<file path="src/rtl/silife_max7219_pkg.sv">
// Shared constants and types for the MAX7219 display sequencer.
// Register addresses, the init word list and the FSM encodings.
package silife_max7219_pkg;

  localparam logic [3:0] REG_DIGIT0    = 4'h1;
  localparam logic [3:0] REG_DECODE    = 4'h9;
  localparam logic [3:0] REG_INTENSITY = 4'hA;
  localparam logic [3:0] REG_SCANLIMIT = 4'hB;
  localparam logic [3:0] REG_SHUTDOWN  = 4'hC;
  localparam logic [3:0] REG_TEST      = 4'hF;

  localparam int INIT_LEN = 5;

  typedef enum logic [3:0] {
    ST_IDLE,
    ST_LOAD_ROW,
    ST_CS_LOW,
    ST_START,
    ST_WAIT_HI,
    ST_WAIT_LO,
    ST_NEXT_WORD,
    ST_CS_HIGH,
    ST_GAP
  } state_t;

  // Word source for the group in progress.
  typedef enum logic [1:0] {
    MODE_INIT,
    MODE_INTEN,
    MODE_ROW
  } mode_t;

  // Init list in send order; entry 3 carries the intensity sampled at group start.
  function automatic logic [15:0] init_word(input logic [2:0] idx, input logic [3:0] inten);
    logic [15:0] w;
    case (idx)
      3'd0:    w = {4'h0, REG_SHUTDOWN,  8'h01};
      3'd1:    w = {4'h0, REG_DECODE,    8'h00};
      3'd2:    w = {4'h0, REG_SCANLIMIT, 8'h07};
      3'd3:    w = {4'h0, REG_INTENSITY, 4'h0, inten};
      default: w = {4'h0, REG_TEST,      8'h00};
    endcase
    return w;
  endfunction

endpackage

</file>
<file path="src/rtl/silife_max7219.sv">
// MAX7219 chain sequencer: init once after reset, then one CS-framed group per row
// on each refresh, feeding a 16-bit SPI master through its start/busy handshake.
module silife_max7219
  import silife_max7219_pkg::*;
#(
  parameter int CHIPS = 2
) (
  input  logic               clk,
  input  logic               reset,
  input  logic               i_refresh,
  input  logic [3:0]         i_intensity,
  output logic [2:0]         o_frame_addr,
  input  logic [8*CHIPS-1:0] i_frame_data,
  output logic [15:0]        o_spi_word,
  output logic               o_spi_start,
  input  logic               i_spi_busy,
  output logic               o_cs,
  output logic               o_busy
);

  state_t      state;
  mode_t       mode;
  logic [2:0]  item;
  logic [2:0]  chip;
  logic [63:0] row_reg;
  logic [3:0]  group_int;
  logic [3:0]  last_int;
  logic        last_int_valid;
  logic        pending;

  logic        pending_now;
  logic        need_int;
  logic [3:0]  row_num;
  logic [15:0] word_sel;

  always_comb begin
    pending_now = pending | i_refresh;
    need_int    = !last_int_valid || (i_intensity != last_int);
    row_num     = {1'b0, item} + REG_DIGIT0;
    word_sel    = 16'h0000;
    case (mode)
      MODE_INIT:  word_sel = init_word(item, group_int);
      MODE_INTEN: word_sel = {4'h0, REG_INTENSITY, 4'h0, group_int};
      MODE_ROW:   word_sel = {4'h0, row_num, row_reg[{chip, 3'b000} +: 8]};
      default:    word_sel = 16'h0000;
    endcase
  end

  always_ff @(posedge clk) begin
    if (reset) begin
      state          <= ST_CS_LOW;
      mode           <= MODE_INIT;
      item           <= 3'd0;
      chip           <= 3'd0;
      row_reg        <= 64'h0;
      group_int      <= 4'h0;
      last_int       <= 4'h0;
      last_int_valid <= 1'b0;
      pending        <= 1'b0;
      o_frame_addr   <= 3'd0;
      o_spi_word     <= 16'h0000;
      o_spi_start    <= 1'b0;
      o_cs           <= 1'b1;
      o_busy         <= 1'b1;
    end else begin
      if (i_refresh && state != ST_IDLE) pending <= 1'b1;

      case (state)
        ST_IDLE: begin
          if (i_refresh) begin
            o_busy <= 1'b1;
            if (need_int) begin
              mode  <= MODE_INTEN;
              state <= ST_CS_LOW;
            end else begin
              mode         <= MODE_ROW;
              item         <= 3'd0;
              o_frame_addr <= 3'd0;
              state        <= ST_LOAD_ROW;
            end
          end
        end

        ST_LOAD_ROW: state <= ST_CS_LOW;

        // Row data for the current address is valid here; snapshot it for the group.
        ST_CS_LOW: begin
          o_cs      <= 1'b0;
          chip      <= 3'(CHIPS - 1);
          group_int <= i_intensity;
          if (mode == MODE_ROW) row_reg <= 64'(i_frame_data);
          state     <= ST_START;
        end

        ST_START: begin
          o_spi_start <= 1'b1;
          o_spi_word  <= word_sel;
          state       <= ST_WAIT_HI;
        end

        ST_WAIT_HI: begin
          o_spi_start <= 1'b0;
          if (i_spi_busy) state <= ST_WAIT_LO;
        end

        // Raise LOAD as soon as the last word's busy drops, so SCK is already idle.
        ST_WAIT_LO: begin
          if (!i_spi_busy) begin
            if (chip == 3'd0) o_cs <= 1'b1;
            state <= ST_NEXT_WORD;
          end
        end

        ST_NEXT_WORD: begin
          if (chip == 3'd0) begin
            state <= ST_CS_HIGH;
          end else begin
            chip  <= chip - 3'd1;
            state <= ST_START;
          end
        end

        ST_CS_HIGH: begin
          state <= ST_GAP;
          if (mode == MODE_INIT && item == 3'd3) begin
            last_int       <= group_int;
            last_int_valid <= 1'b1;
          end
          if ((mode == MODE_INIT && item != 3'(INIT_LEN - 1)) ||
              (mode == MODE_ROW && item != 3'd7)) begin
            item         <= item + 3'd1;
            o_frame_addr <= item + 3'd1;
          end else if (mode == MODE_INTEN) begin
            last_int       <= group_int;
            last_int_valid <= 1'b1;
            mode           <= MODE_ROW;
            item           <= 3'd0;
            o_frame_addr   <= 3'd0;
          end else if (pending_now) begin
            // Back-to-back frame: no IDLE cycle, busy stays high.
            pending <= 1'b0;
            if (need_int) begin
              mode <= MODE_INTEN;
            end else begin
              mode         <= MODE_ROW;
              item         <= 3'd0;
              o_frame_addr <= 3'd0;
            end
          end else begin
            o_busy <= 1'b0;
            state  <= ST_IDLE;
          end
        end

        ST_GAP: state <= ST_CS_LOW;

        default: state <= ST_IDLE;
      endcase
    end
  end

endmodule

</file>
<file path="config.mk">
export PLATFORM = asap7
export DESIGN_NAME = silife_max7219
export DESIGN_NICKNAME = d
export VERILOG_FILES = /design/src/rtl/silife_max7219_pkg.sv /design/src/rtl/silife_max7219.sv
export SDC_FILE = /design/constraint.sdc
export NUM_CORES = 1
export LEC_CHECK = 0
export BUFFER_PORTS_ARGS = -buffer_cell BUFx4_ASAP7_75t_R
export CORE_MARGIN = 1.2
export CORE_UTILIZATION = 40
export CORNER = BC
export CTS_CLUSTER_SIZE = 10
export DETAILED_ROUTE_END_ITERATION = 8
export PLACE_DENSITY_LB_ADDON = 0.3
export SLEW_MARGIN = 10
export SYNTH_ARGS = -nofsm -noshare
export SYNTH_HDL_FRONTEND = slang
export SYNTH_SLANG_ARGS = --single-unit
</file>
<file path="constraint.sdc">
# times in ps, capacitances in fF
create_clock -name clk -period 250 [get_ports clk]
set_clock_uncertainty 5 [all_clocks]
set_input_delay 12.5 -clock clk [delete_from_list [all_inputs] [get_ports clk]]
set_output_delay 12.5 -clock clk [all_outputs]
set_load 2 [all_outputs]
</file>
# == Yosys cells after proc, flatten, opt, wreduce, memory -nomap -nowiden ==
# Cells that the tools add are included.
# word_totals
word_cells,120
latch_bits,0
register_bits,60
output_inout_bits,22
rom_bits,0
mem_count,0
ramBits,0
inputBits,24
# op_classes
muxes,51
shifts,1
eq_ne,26
reduce_logical,24
div,0
n_bitwise,1
add_sub_neg,3
mul,0
magnitude_cmp,0
# op_table
op,n
variable part select 64 x 7 -> 8 bit,1
case mux 16 bit (3 select lines),1
case mux 11 bit (4 select lines),1
two-way mux 3 bit,12
two-way mux 4 bit,9
case mux 4 bit (8 select lines),1
case mux 3 bit (2 select lines),3
"== test 4 x 3 -> 1 bit, second input constant",4
"!= test 2 bit, second input constant",8
two-way mux 1 bit,14
two-way mux 2 bit,6
"!= test 3 bit, second input constant",3
AND reduction 3 bit,3
"== test 4 x 2 -> 1 bit, second input constant",2
nonzero test 2 bit,4
"== test 3 x 2 -> 1 bit, second input constant",2
logical NOT 3 bit,2
case mux 1 bit (2 select lines),3
AND reduction 5 bit,1
"adder 3 x 1 -> 4 bit, second input constant",1
"== test 4 x 1 -> 1 bit, second input constant",1
"== test 4 bit, second input constant",1
logical AND 1 bit,4
logical NOT 4 bit,1
16 further kinds,18

# == Depth between registers and ports, before layout ==
# Gate-level depths: netlist of run 1.
# depth
ltp_word,7
depth_mapped,7
ltp_nobuf,5

# == Least setup slack after synthesis of run 1 ==
# Ideal clock, no wire load.
# synth_path
kind,reg-to-reg
from,register state[3]
to,register row_reg[11]
path_buffers,2
stages_incl_launch_ff,8
synth_period_minus_slack_ps,197.1
t_required_ps,229.8
path_slack_ps,52.9
arrival_time_ps,176.9
setup_ps,15.2
path_cell_list,DFFHQNx1 -> BUFx2 -> NAND2x1 -> OR3x1 -> OR3x1 -> BUFx3 -> NAND2x1 -> OA211x2
# synth_via
elab_chain_len,2
# synth_lines
item,line_no,text
start: declaration,silife_max7219.sv:21,state_t state;
start signal: assignment,silife_max7219.sv:51,state <= ST_CS_LOW;
start signal: assignment,silife_max7219.sv:74,state <= ST_CS_LOW;
start signal: assignment,silife_max7219.sv:79,state <= ST_LOAD_ROW;
== test 4 x 2 -> 1 bit,silife_max7219.sv:68,case (state)
AND reduction 2 bit (no source line),-,
end signal: assignment,silife_max7219.sv:91,if (mode == MODE_ROW) row_reg <= 64'(i_frame_data);
end: declaration,silife_max7219.sv:25,logic [63:0] row_reg;
# No other way between the ends.
# A chain may end at the register's enable or synchronous reset.

# == Worst setup path in the final report of run 1 ==
# Ends and elaborated chain as after synthesis.

==> flow_metrics.py, run 1 <==
metrics = {
    "layout": {
        "largest_reg_flops": 16,
        "diodes": 0,
        "syn_to_final_growth_pct": 22.3,
        "fin_nets": 441,
        "fillCellCount": 560,
        "fin_area_sq_um": 52.4,
        "drive_above_1_share_pct": 45.7,
    },
    "pwr": {
        "leakage_uw": 0.0335,
        "p_clk_share_pct": 15.0,
        "irDropWorstVdd_v": 0.00709,
        "p_per_area_nw_per_um2": 26100,
        "p_int_uw": 894,
        "swShare_pct": 34.6,
        "seqPwrFrac_pct": 38.8,
        "combPwrFrac_pct": 46.2,
        "switchingPower_uw": 473,
        "finalPower_uw": 1370,
    },
    "place": {
        "place.gp.congestion": 0.567,
        "dp_hpwl_um": 596,
        "place_area_sq_um": 48.2,
        "io_buffer_count": 41,
    },
    "grt": {
        "grt_pass1_wl_mm": 1.37,
        "grt_pass1_vias": 2993,
        "grt_overflow": 0,
        "grt_use_total_pct": 6.30,
        "grt_max_degree": 33,
    },
    "setup_path": {
        "cp_max_fo": 32,
        "required_ps": 281,
        "arrival_ps": 253,
        "crit_type": "flop to flop",
        "worstSetupStartpointType": "flop",
        "crit_path_end_kind": "flop",
    },
    "detailed_routing": {
        "firstDrtPassIters": 3,
        "wirelength_um": 832,
        "dr_wl_m3_um": 395,
        "wl_m4_um": 53,
        "drt_iter0_drc": 85,
        "routedWlPerCell_um": 1.69,
        "m2_length_um": 347,
        "ant_nets": 0,
        "vias": 3212,
        "viasPerCell": 6.53,
        "drc": 0,
    },
    "floorplanning": {
        "die_area_sq_um": 163,
        "core_area_sq_um": 102,
        "start_util_pct": 41.8,
        "die_h_um": 12.8,
        "ios": 46,
        "die_w_um": 12.8,
        "rows": 37,
    },
    "clocking": {
        "post_cts_resized": 0,
        "cts_tree": "built",
        "clkLatencyLatePin_ps": 45,
        "cts.htree.levels": 2,
        "clkSlewWorstSetupHoldPaths_ps": 37,
        "ctsHoldBuffers": 44,
        "cts_sinks": 56,
        "postCtsSetupBuffers": 0,
        "cts-root-buf": "BUFx2",
        "clock_path_buffers": 2,
        "numCtsBuffers": 5,
    },
    "synthesis": {
        "synth_comb_area_leader": "compound AO/OA/AOI/OAI gates",
        "synth_top_area_cell": "DFFHQNx1",
        "synth-async-reset-ratio_pct": 0,
        "synth_compound_area_share_pct": 27.0,
        "ys_top_cells_by_area": "DFFHQNx1 38%, OA211x2 10%, NAND2x1 7.3%, AOI221x1 4.3%, INVx1 4.3%",
        "synth_simple_gate_area_share_pct": 23.8,
        "ys_types": 35,
        "synth-xor-area-share_pct": 1.50,
        "synth-adder-area-share_pct": 0,
        "synth_warnings": 1,
        "synthCells": 335,
        "synth_flop_cell": "DFFHQNx1",
        "syn_area_sq_um": 42.9,
        "synth_top_area_share_pct": 38.1,
        "ys_seq_elements": 56,
        "yosysMostFrequentCell": "DFFHQNx1",
        "avgSynthCellArea_sq_um": 0.128,
        "synth_common_cells": "56 x DFFHQNx1, 42 x INVx1, 38 x OA211x2, 36 x NAND2x1, 18 x BUFx2",
        "ys_seq_area_share_pct": 38.1,
    },
    "run": {
        "max_cap_violations": 0,
    },
    "sta": {
        "hold_ws_ps": 2.19,
        "max_freq_ghz": 4.50,
        "fin_crit_sh_pct": 88.8,
        "relSlewSlack_pct": 72.5,
        "worstMarginPinSlew_ps": 87.8,
        "maxSlewViolCount": 0,
        "hold_viol_final": 0,
        "fin_crit_ps": 222,
        "setup_viol": 0,
        "rsz0062_at_grt": "no",
        "setup-tns-final_ps": 0,
    },
    "run_status": {
        "status": "finished, final reports clean",
    },
    "min_path": {
        "min_path_type": "primary input to flop",
    },
}
metrics by stage:
| step | setup slack, ps | std cells | util, % |
|---|---|---|---|
| after floorplan | 52.9 | 338 | - |
| after global placement | 28.0 | 440 | 47.0 |
| after detailed placement | 26.2 | 440 | 47.0 |
| after CTS | 29.2 | 492 | 51.1 |
| after global routing | 20.0 | 492 | 51.1 |
| final | 27.9 | 492 | 51.1 |
final timing paths:
check                              start                           to  slack [ps]  depth (start not counted)
max                state[3]$_SDFFE_PP0P_     row_reg[11]$_SDFFE_PP0P_          28                          6
min                           i_spi_busy            o_cs$_SDFFE_PP1P_           2                          4
max reg2reg        state[3]$_SDFFE_PP0P_     row_reg[11]$_SDFFE_PP0P_          28                          6
min reg2reg  last_int_valid$_SDFFE_PP0P_  last_int_valid$_SDFFE_PP0P_          33                          1
placed cells by master (no fill, tap or decap), drive strengths merged:
master and n:
BUF 105, OR3 11, AO22 1, OA211 38
AO21 14, DFFHQN 56, AND2 11, AOI211 2
NOR2 12, AOI21 8, AOI22 2, OAI21 4
XNOR2 4, AO32 4, AND3 11, OR2 16
AND4 6, OR5 2, INV 43, OA21 11
AOI221 9, AO221 2, NOR3 1, OR4 4
TIELO 4, NAND2 36, AND5 1
metal layers:
metal	up-vias	part of all wire (%)	track usage [%]
M7	-	0	0
M6	0	0	0
M5	0	4.2	2.29
M4	34	6.4	1.96
M3	157	47	12.2
M2	1706	42	14.4
M1	1315	-	-
layout make-up:
cell class / count / area (sq um) / area share (%)
Clock buffer: 7 / 0.875 / 1.67
Clock inverter: 1 / 0.102 / 0.195
Inverter: 42 / 1.84 / 3.51
Multi-Input combinational cell: 210 / 22.4 / 42.7
Sequential cell: 56 / 16.3 / 31.2
Tap cell: 74 / 2.16 / 4.12
Tie cell: 4 / 0.175 / 0.334
Timing Repair Buffer: 98 / 8.53 / 16.3
power groups by stage:
stage          clock (uW)  sequential [uW]  combinational, uW
2_1_floorplan           0              534                510
3_5_place_dp            0              546                615
4_1_cts               207              531                634
6_report              205              531                631
5_1_grt               215              536                661
3_3_place_gp            0              545                614
critical path, cell delays in order, from the launching register on:
cell and delay [ps]:
DFFHQNx1 62, NAND2x1 20, OR3x1 26, OR3x1 21, BUFx3 31, NAND2x1 16
OA211x2 21
cells by family (layout without fill, tap and decap cells):
kind of cell    count (synthesis)  count (layout)
simple gates                  111             111
compound gates                 95              95
buf+inv                        68             148
flops                          56              56
xor+xnor                        4               4
other cells                     1               4
No activity file was read; power rests on OpenSTA's default activity.
==> inputs of run 2 (changes only) <==
- HOLD_SLACK_MARGIN: unset -> 12.0
==> run 2 against run 1 <==
Net effect:
- setup slack got worse by 9.3 ps
- clock-buffer cell count unchanged
- hold slack gained 18 ps
- via count increased by 2.6%
- clock power about the same
- non-clock buffer count increased by 23
- largest cell class unchanged
- critical path type unchanged
- combinational power rose by 4.8%
- routed wire length up 1.3%
- register-to-register slack got worse by 9 ps
- cell count increased by 4.7%
- power increased by 2.1%
- die area stayed put
==> flow_metrics.py, run 2 (same netlist as run 1, synthesis figures left out) <==
metrics = {
    "clocking": {
        "postCtsSetupBuffers": 0,
        "post_cts_resized": 0,
        "cts.htree.levels": 2,
        "cts-root-buf": "BUFx2",
        "cts_tree": "built",
        "ctsHoldBuffers": 66,
        "clkSlewWorstSetupHoldPaths_ps": 38,
        "clock_path_buffers": 2,
        "numCtsBuffers": 5,
        "cts_sinks": 56,
        "clkLatencyLatePin_ps": 45,
    },
    "sta": {
        "setup_viol": 0,
        "fin_crit_sh_pct": 92.6,
        "maxSlewViolCount": 0,
        "relSlewSlack_pct": 72.3,
        "fin_crit_ps": 231,
        "rsz0062_at_grt": "no",
        "max_freq_ghz": 4.32,
        "worstMarginPinSlew_ps": 88.5,
        "hold_viol_final": 0,
        "setup-tns-final_ps": 0,
    },
    "setup_path": {
        "regToRegSetupSlack_ps": 19,
        "slowest_delay_ps": 62,
        "required_ps": 282,
        "r2r_end": "row_reg[11]$_SDFFE_PP0P_",
        "critPathSlowestCell": "DFFHQNx1",
        "path_cells": "NAND2x1 > OR3x1 > OR3x1 > BUFx3 > NAND2x1 > OA211x2 > BUFx2",
        "arrival_ps": 264,
        "cp_max_fo": 32,
        "crit_type": "flop to flop",
        "crit-reg2reg-launch": "state[3]$_SDFFE_PP0P_",
        "rr_worst_depth": 7,
        "crit_path_end_kind": "flop",
        "critPathTopFamily": "simple AND/OR/NAND/NOR gates",
        "crit_buf_inv": 2,
        "worstSetupStartpointType": "flop",
    },
    "detailed_routing": {
        "ant_nets": 0,
        "drt_iter0_drc": 75,
        "wl_m4_um": 52,
        "m2_length_um": 344,
        "viasPerCell": 6.40,
        "dr_wl_m3_um": 413,
        "vias": 3297,
        "firstDrtPassIters": 4,
        "routedWlPerCell_um": 1.64,
        "wirelength_um": 843,
        "drc": 0,
    },
    "layout": {
        "mostFrequentLayoutCells": "73 x BUFx2, 56 x DFFHQNx1, 42 x INVx1",
        "largest_reg_flops": 16,
        "diodes": 0,
        "drive_above_1_share_pct": 48.5,
        "fin_nets": 464,
        "syn_to_final_growth_pct": 26.2,
        "layout_commonest_cell": "BUFx2",
        "instances_no_fill": 515,
    },
    "grt": {
        "grt_overflow": 0,
        "grt_pass1_vias": 3087,
        "grt_pass1_wl_mm": 1.39,
        "grt_use_total_pct": 6.39,
        "grt_max_degree": 33,
    },
    "place": {
        "dp_hpwl_um": 596,
        "io_buffer_count": 41,
        "place.gp.congestion": 0.567,
        "placed_cells": 440,
    },
    "floorplanning": {
        "die_h_um": 12.8,
        "rows": 37,
        "core_area_sq_um": 102,
        "ios": 46,
        "start_util_pct": 41.8,
        "die_w_um": 12.8,
        "die_area_sq_um": 163,
    },
    "min_path": {
        "min_path_type": "primary input to flop",
        "hold_depth": 5,
        "whs_endpoint": "state[0]$_SDFFE_PP0P_",
        "min_from": "i_intensity[0]",
    },
    "pwr": {
        "irDropWorstVdd_v": 0.00720,
        "p_per_area_nw_per_um2": 25800,
        "finalPower_uw": 1400,
        "leakage_uw": 0.0349,
    },
    "run": {
        "max_cap_violations": 0,
    },
    "run_status": {
        "status": "finished, final reports clean",
    },
}
==> run 2: changes by cell type in the layout (fill, tap and decap cells not counted) <==
cell	delta
BUFx2	+23
==> run 2: area by class of cell <==
cell class	count	area (sq um)
fillers	570	48.4
multi-input cells	210	22.4
flip-flops and latches	56	16.3
repair buffers	121	10.2
well taps	74	2.16
inverters	42	1.84
clock buffers	7	0.875
tie cells	4	0.175
clock inverters	1	0.102
==> run 2: per-layer routing <==
layer / vias up / part of all wire (%) / global-route usage, %
M7: - / 0 / 0
M4: 38 / 6.2 / 1.96
M1: 1361 / - / -
M3: 140 / 49 / 12.8
M2: 1756 / 41 / 14.2
M5: 2 / 3.9 / 2.19
M6: 0 / 0 / 0
==> run 2: worst max path at each step <==
stage                               start                      endpoint  slack, ps  cells past startpoint
floorplan           state[3]$_SDFFE_PP0P_      row_reg[11]$_SDFFE_PP0P_         53                      7
global placement     item[1]$_SDFFE_PP0P_  o_frame_addr[2]$_SDFFE_PP0P_         28                      5
detailed placement   item[1]$_SDFFE_PP0P_  o_frame_addr[2]$_SDFFE_PP0P_         26                      5
CTS                 state[3]$_SDFFE_PP0P_       row_reg[2]$_SDFFE_PP0P_         24                      7
global route        state[3]$_SDFFE_PP0P_       row_reg[2]$_SDFFE_PP0P_         10                      7
finish              state[3]$_SDFFE_PP0P_      row_reg[11]$_SDFFE_PP0P_         19                      7
==> run 2: per-stage QoR <==
stage,util (%),hold WS (ps),setup WS (ps),area (sq um)
final,52.8,20.1,18.6,54.1
after global routing,52.8,17.6,10.1,54.1
after CTS,52.7,12.5,23.8,54.0
after detailed placement,47.0,31.6,26.2,48.2
after global placement,47.0,31.6,28.0,48.2
after floorplan,-,18.6,52.9,43.0
==> run 2: worst reg2reg max path: stages, from the launching register on <==
cell and delay (ps):
DFFHQNx1 62, NAND2x1 20, OR3x1 26, OR3x1 21, BUFx3 34, NAND2x1 23
OA211x2 21, BUFx2 13
==> run 2: power by group <==
| group | switching (uW) | internal [uW] | total (uW) |
|---|---|---|---|
| combinational | 312 | 348 | 661 |
| sequential | 54.0 | 477 | 531 |
| clock | 115 | 90.2 | 205 |
| total | 481 | 916 | 1400 |
==> inputs of run 3 (changes only) <==
- PLACE_DENSITY_LB_ADDON: 0.3 -> unset
==> run 3 against run 2 <==
Net effect:
- sequential share of layout area rose by 0.20 points
- sequential power about the same
- hold slack worse by 1.7 ps
- clock-buffer cell count decreased by 1
- via count up 0.58%
- non-clock buffer count is 1 lower
- register-to-register slack improved by 9 ps
- critical path depth is the same
- design area down 0.67%
- sequential cell count stayed put
- critical path type unchanged
- largest power group unchanged
==> flow_metrics.py, run 3 (same netlist as run 1, synthesis figures left out) <==
metrics = {
    "layout": {
        "diodes": 0,
        "final_util_pct": 52.4,
        "drive_above_1_share_pct": 48.4,
        "layout_commonest_cell": "BUFx2",
        "largest_reg_flops": 16,
        "fin_nets": 463,
        "instances_no_fill": 514,
        "mostFrequentLayoutCells": "72 x BUFx2, 56 x DFFHQNx1, 42 x INVx1",
        "syn_to_final_growth_pct": 25.3,
    },
    "setup_path": {
        "cp_max_fo": 32,
        "crit_path_end_kind": "flop",
        "critPathTopFamily": "simple AND/OR/NAND/NOR gates",
        "worstSetupStartpointType": "flop",
        "path_cells": "NAND2x1 > OR3x1 > OR3x1 > BUFx6f > NAND2x1 > OA211x2 > BUFx2",
        "required_ps": 282,
        "arrival_ps": 255,
        "crit_buf_inv": 2,
        "crit_type": "flop to flop",
        "critPathSlowestCell": "DFFHQNx1",
        "slowest_delay_ps": 62,
    },
    "pwr": {
        "p_per_area_nw_per_um2": 25000,
        "p_clk_share_pct": 11.5,
        "seqPwrFrac_pct": 39.5,
        "leakage_uw": 0.0347,
        "swShare_pct": 35.8,
        "irDropWorstVdd_v": 0.00733,
        "combPwrFrac_pct": 49.0,
        "switchingPower_uw": 481,
        "p_int_uw": 862,
    },
    "floorplanning": {
        "start_util_pct": 41.8,
        "die_w_um": 12.8,
        "core_area_sq_um": 102,
        "die_h_um": 12.8,
        "rows": 37,
        "ios": 46,
        "die_area_sq_um": 163,
    },
    "sta": {
        "rsz0062_at_grt": "no",
        "fin_crit_ps": 222,
        "setup-tns-final_ps": 0,
        "setup_ws_ps": 27.7,
        "max_freq_ghz": 4.50,
        "setup_viol": 0,
        "relSlewSlack_pct": 75.3,
        "worstMarginPinSlew_ps": 78.9,
        "hold_viol_final": 0,
        "fin_crit_sh_pct": 88.9,
        "maxSlewViolCount": 0,
    },
    "grt": {
        "grt_pass1_wl_mm": 1.39,
        "grt_pass1_vias": 3120,
        "grt_max_degree": 33,
        "grt_use_total_pct": 6.45,
        "grt_overflow": 0,
    },
    "detailed_routing": {
        "vias": 3316,
        "drc": 0,
        "viasPerCell": 6.45,
        "dr_wl_m3_um": 430,
        "routedWlPerCell_um": 1.70,
        "wirelength_um": 876,
        "wl_m4_um": 54,
        "firstDrtPassIters": 3,
        "ant_nets": 0,
        "drt_iter0_drc": 76,
        "m2_length_um": 358,
    },
    "clocking": {
        "clkSlewWorstSetupHoldPaths_ps": 37,
        "numCtsBuffers": 5,
        "postCtsSetupBuffers": 0,
        "clock_path_buffers": 2,
        "post_cts_resized": 0,
        "clkLatencyLatePin_ps": 44,
        "cts_sinks": 56,
        "cts.htree.levels": 2,
        "ctsHoldBuffers": 66,
        "cts-root-buf": "BUFx2",
        "cts_tree": "built",
    },
    "run": {
        "max_cap_violations": 0,
    },
    "place": {
        "place_ws_ps": 41.4,
        "dp_hpwl_um": 606,
        "placed_cells": 440,
        "place.gp.congestion": 0.537,
        "io_buffer_count": 41,
    },
    "run_status": {
        "status": "finished, final reports clean",
    },
    "min_path": {
        "min_path_type": "primary input to flop",
    },
}
run 3: per-layer routing:
metal | GRT usage (%) | part of all wire (%) | vias to the layer above
M6 | 0 | 0 | 0
M2 | 14.1 | 41 | 1772
M1 | - | - | 1359
M5 | 2.04 | 3.8 | 0
M4 | 1.98 | 6.2 | 29
M7 | 0 | 0 | -
M3 | 13.3 | 49 | 156
run 3: final timing paths:
kind                               start  cells past startpoint                     endpoint  slack (ps)
max                state[3]$_SDFFE_PP0P_                      7      row_reg[9]$_SDFFE_PP0P_          28
min                           i_spi_busy                      5        state[0]$_SDFFE_PP0P_          18
max reg2reg        state[3]$_SDFFE_PP0P_                      7      row_reg[9]$_SDFFE_PP0P_          28
min reg2reg  last_int_valid$_SDFFE_PP0P_                      1  last_int_valid$_SDFFE_PP0P_          34
run 3: final cells by class:
class / count / area (sq um)
clock buffer: 6 / 0.437
clock inverter: 2 / 0.190
fill: 581 / 48.8
inverter: 42 / 1.84
multi-input combinational: 210 / 22.4
sequential: 56 / 16.3
tap: 74 / 2.16
tie: 4 / 0.175
timing repair buffer: 120 / 10.2
run 3: tightest hold or removal path, delay by kind of cell:
kind	cells	cell delay, ps
AO/OA/AOI/OAI	1	6
buffers and inverters	2	27
AND/OR/NAND/NOR	2	23
run 3: stage by stage:
stage          area, sq um  hold slack [ps]  total power (uW)
4_1_cts               53.7             17.0              1350
6_report              53.7             18.4              1340
5_1_grt               53.7             16.7              1390
2_1_floorplan         43.0             18.6              1040
3_3_place_gp          48.3             31.4              1160
3_5_place_dp          48.3             31.9              1160
run 3: power by group through the flow:
stage | registers (uW) | logic [uW] | clock network [uW]
finish | 530 | 659 | 154
CTS | 531 | 658 | 157
floorplan | 534 | 510 | 0
detailed placement | 545 | 614 | 0
global route | 536 | 688 | 165
global placement | 546 | 614 | 0
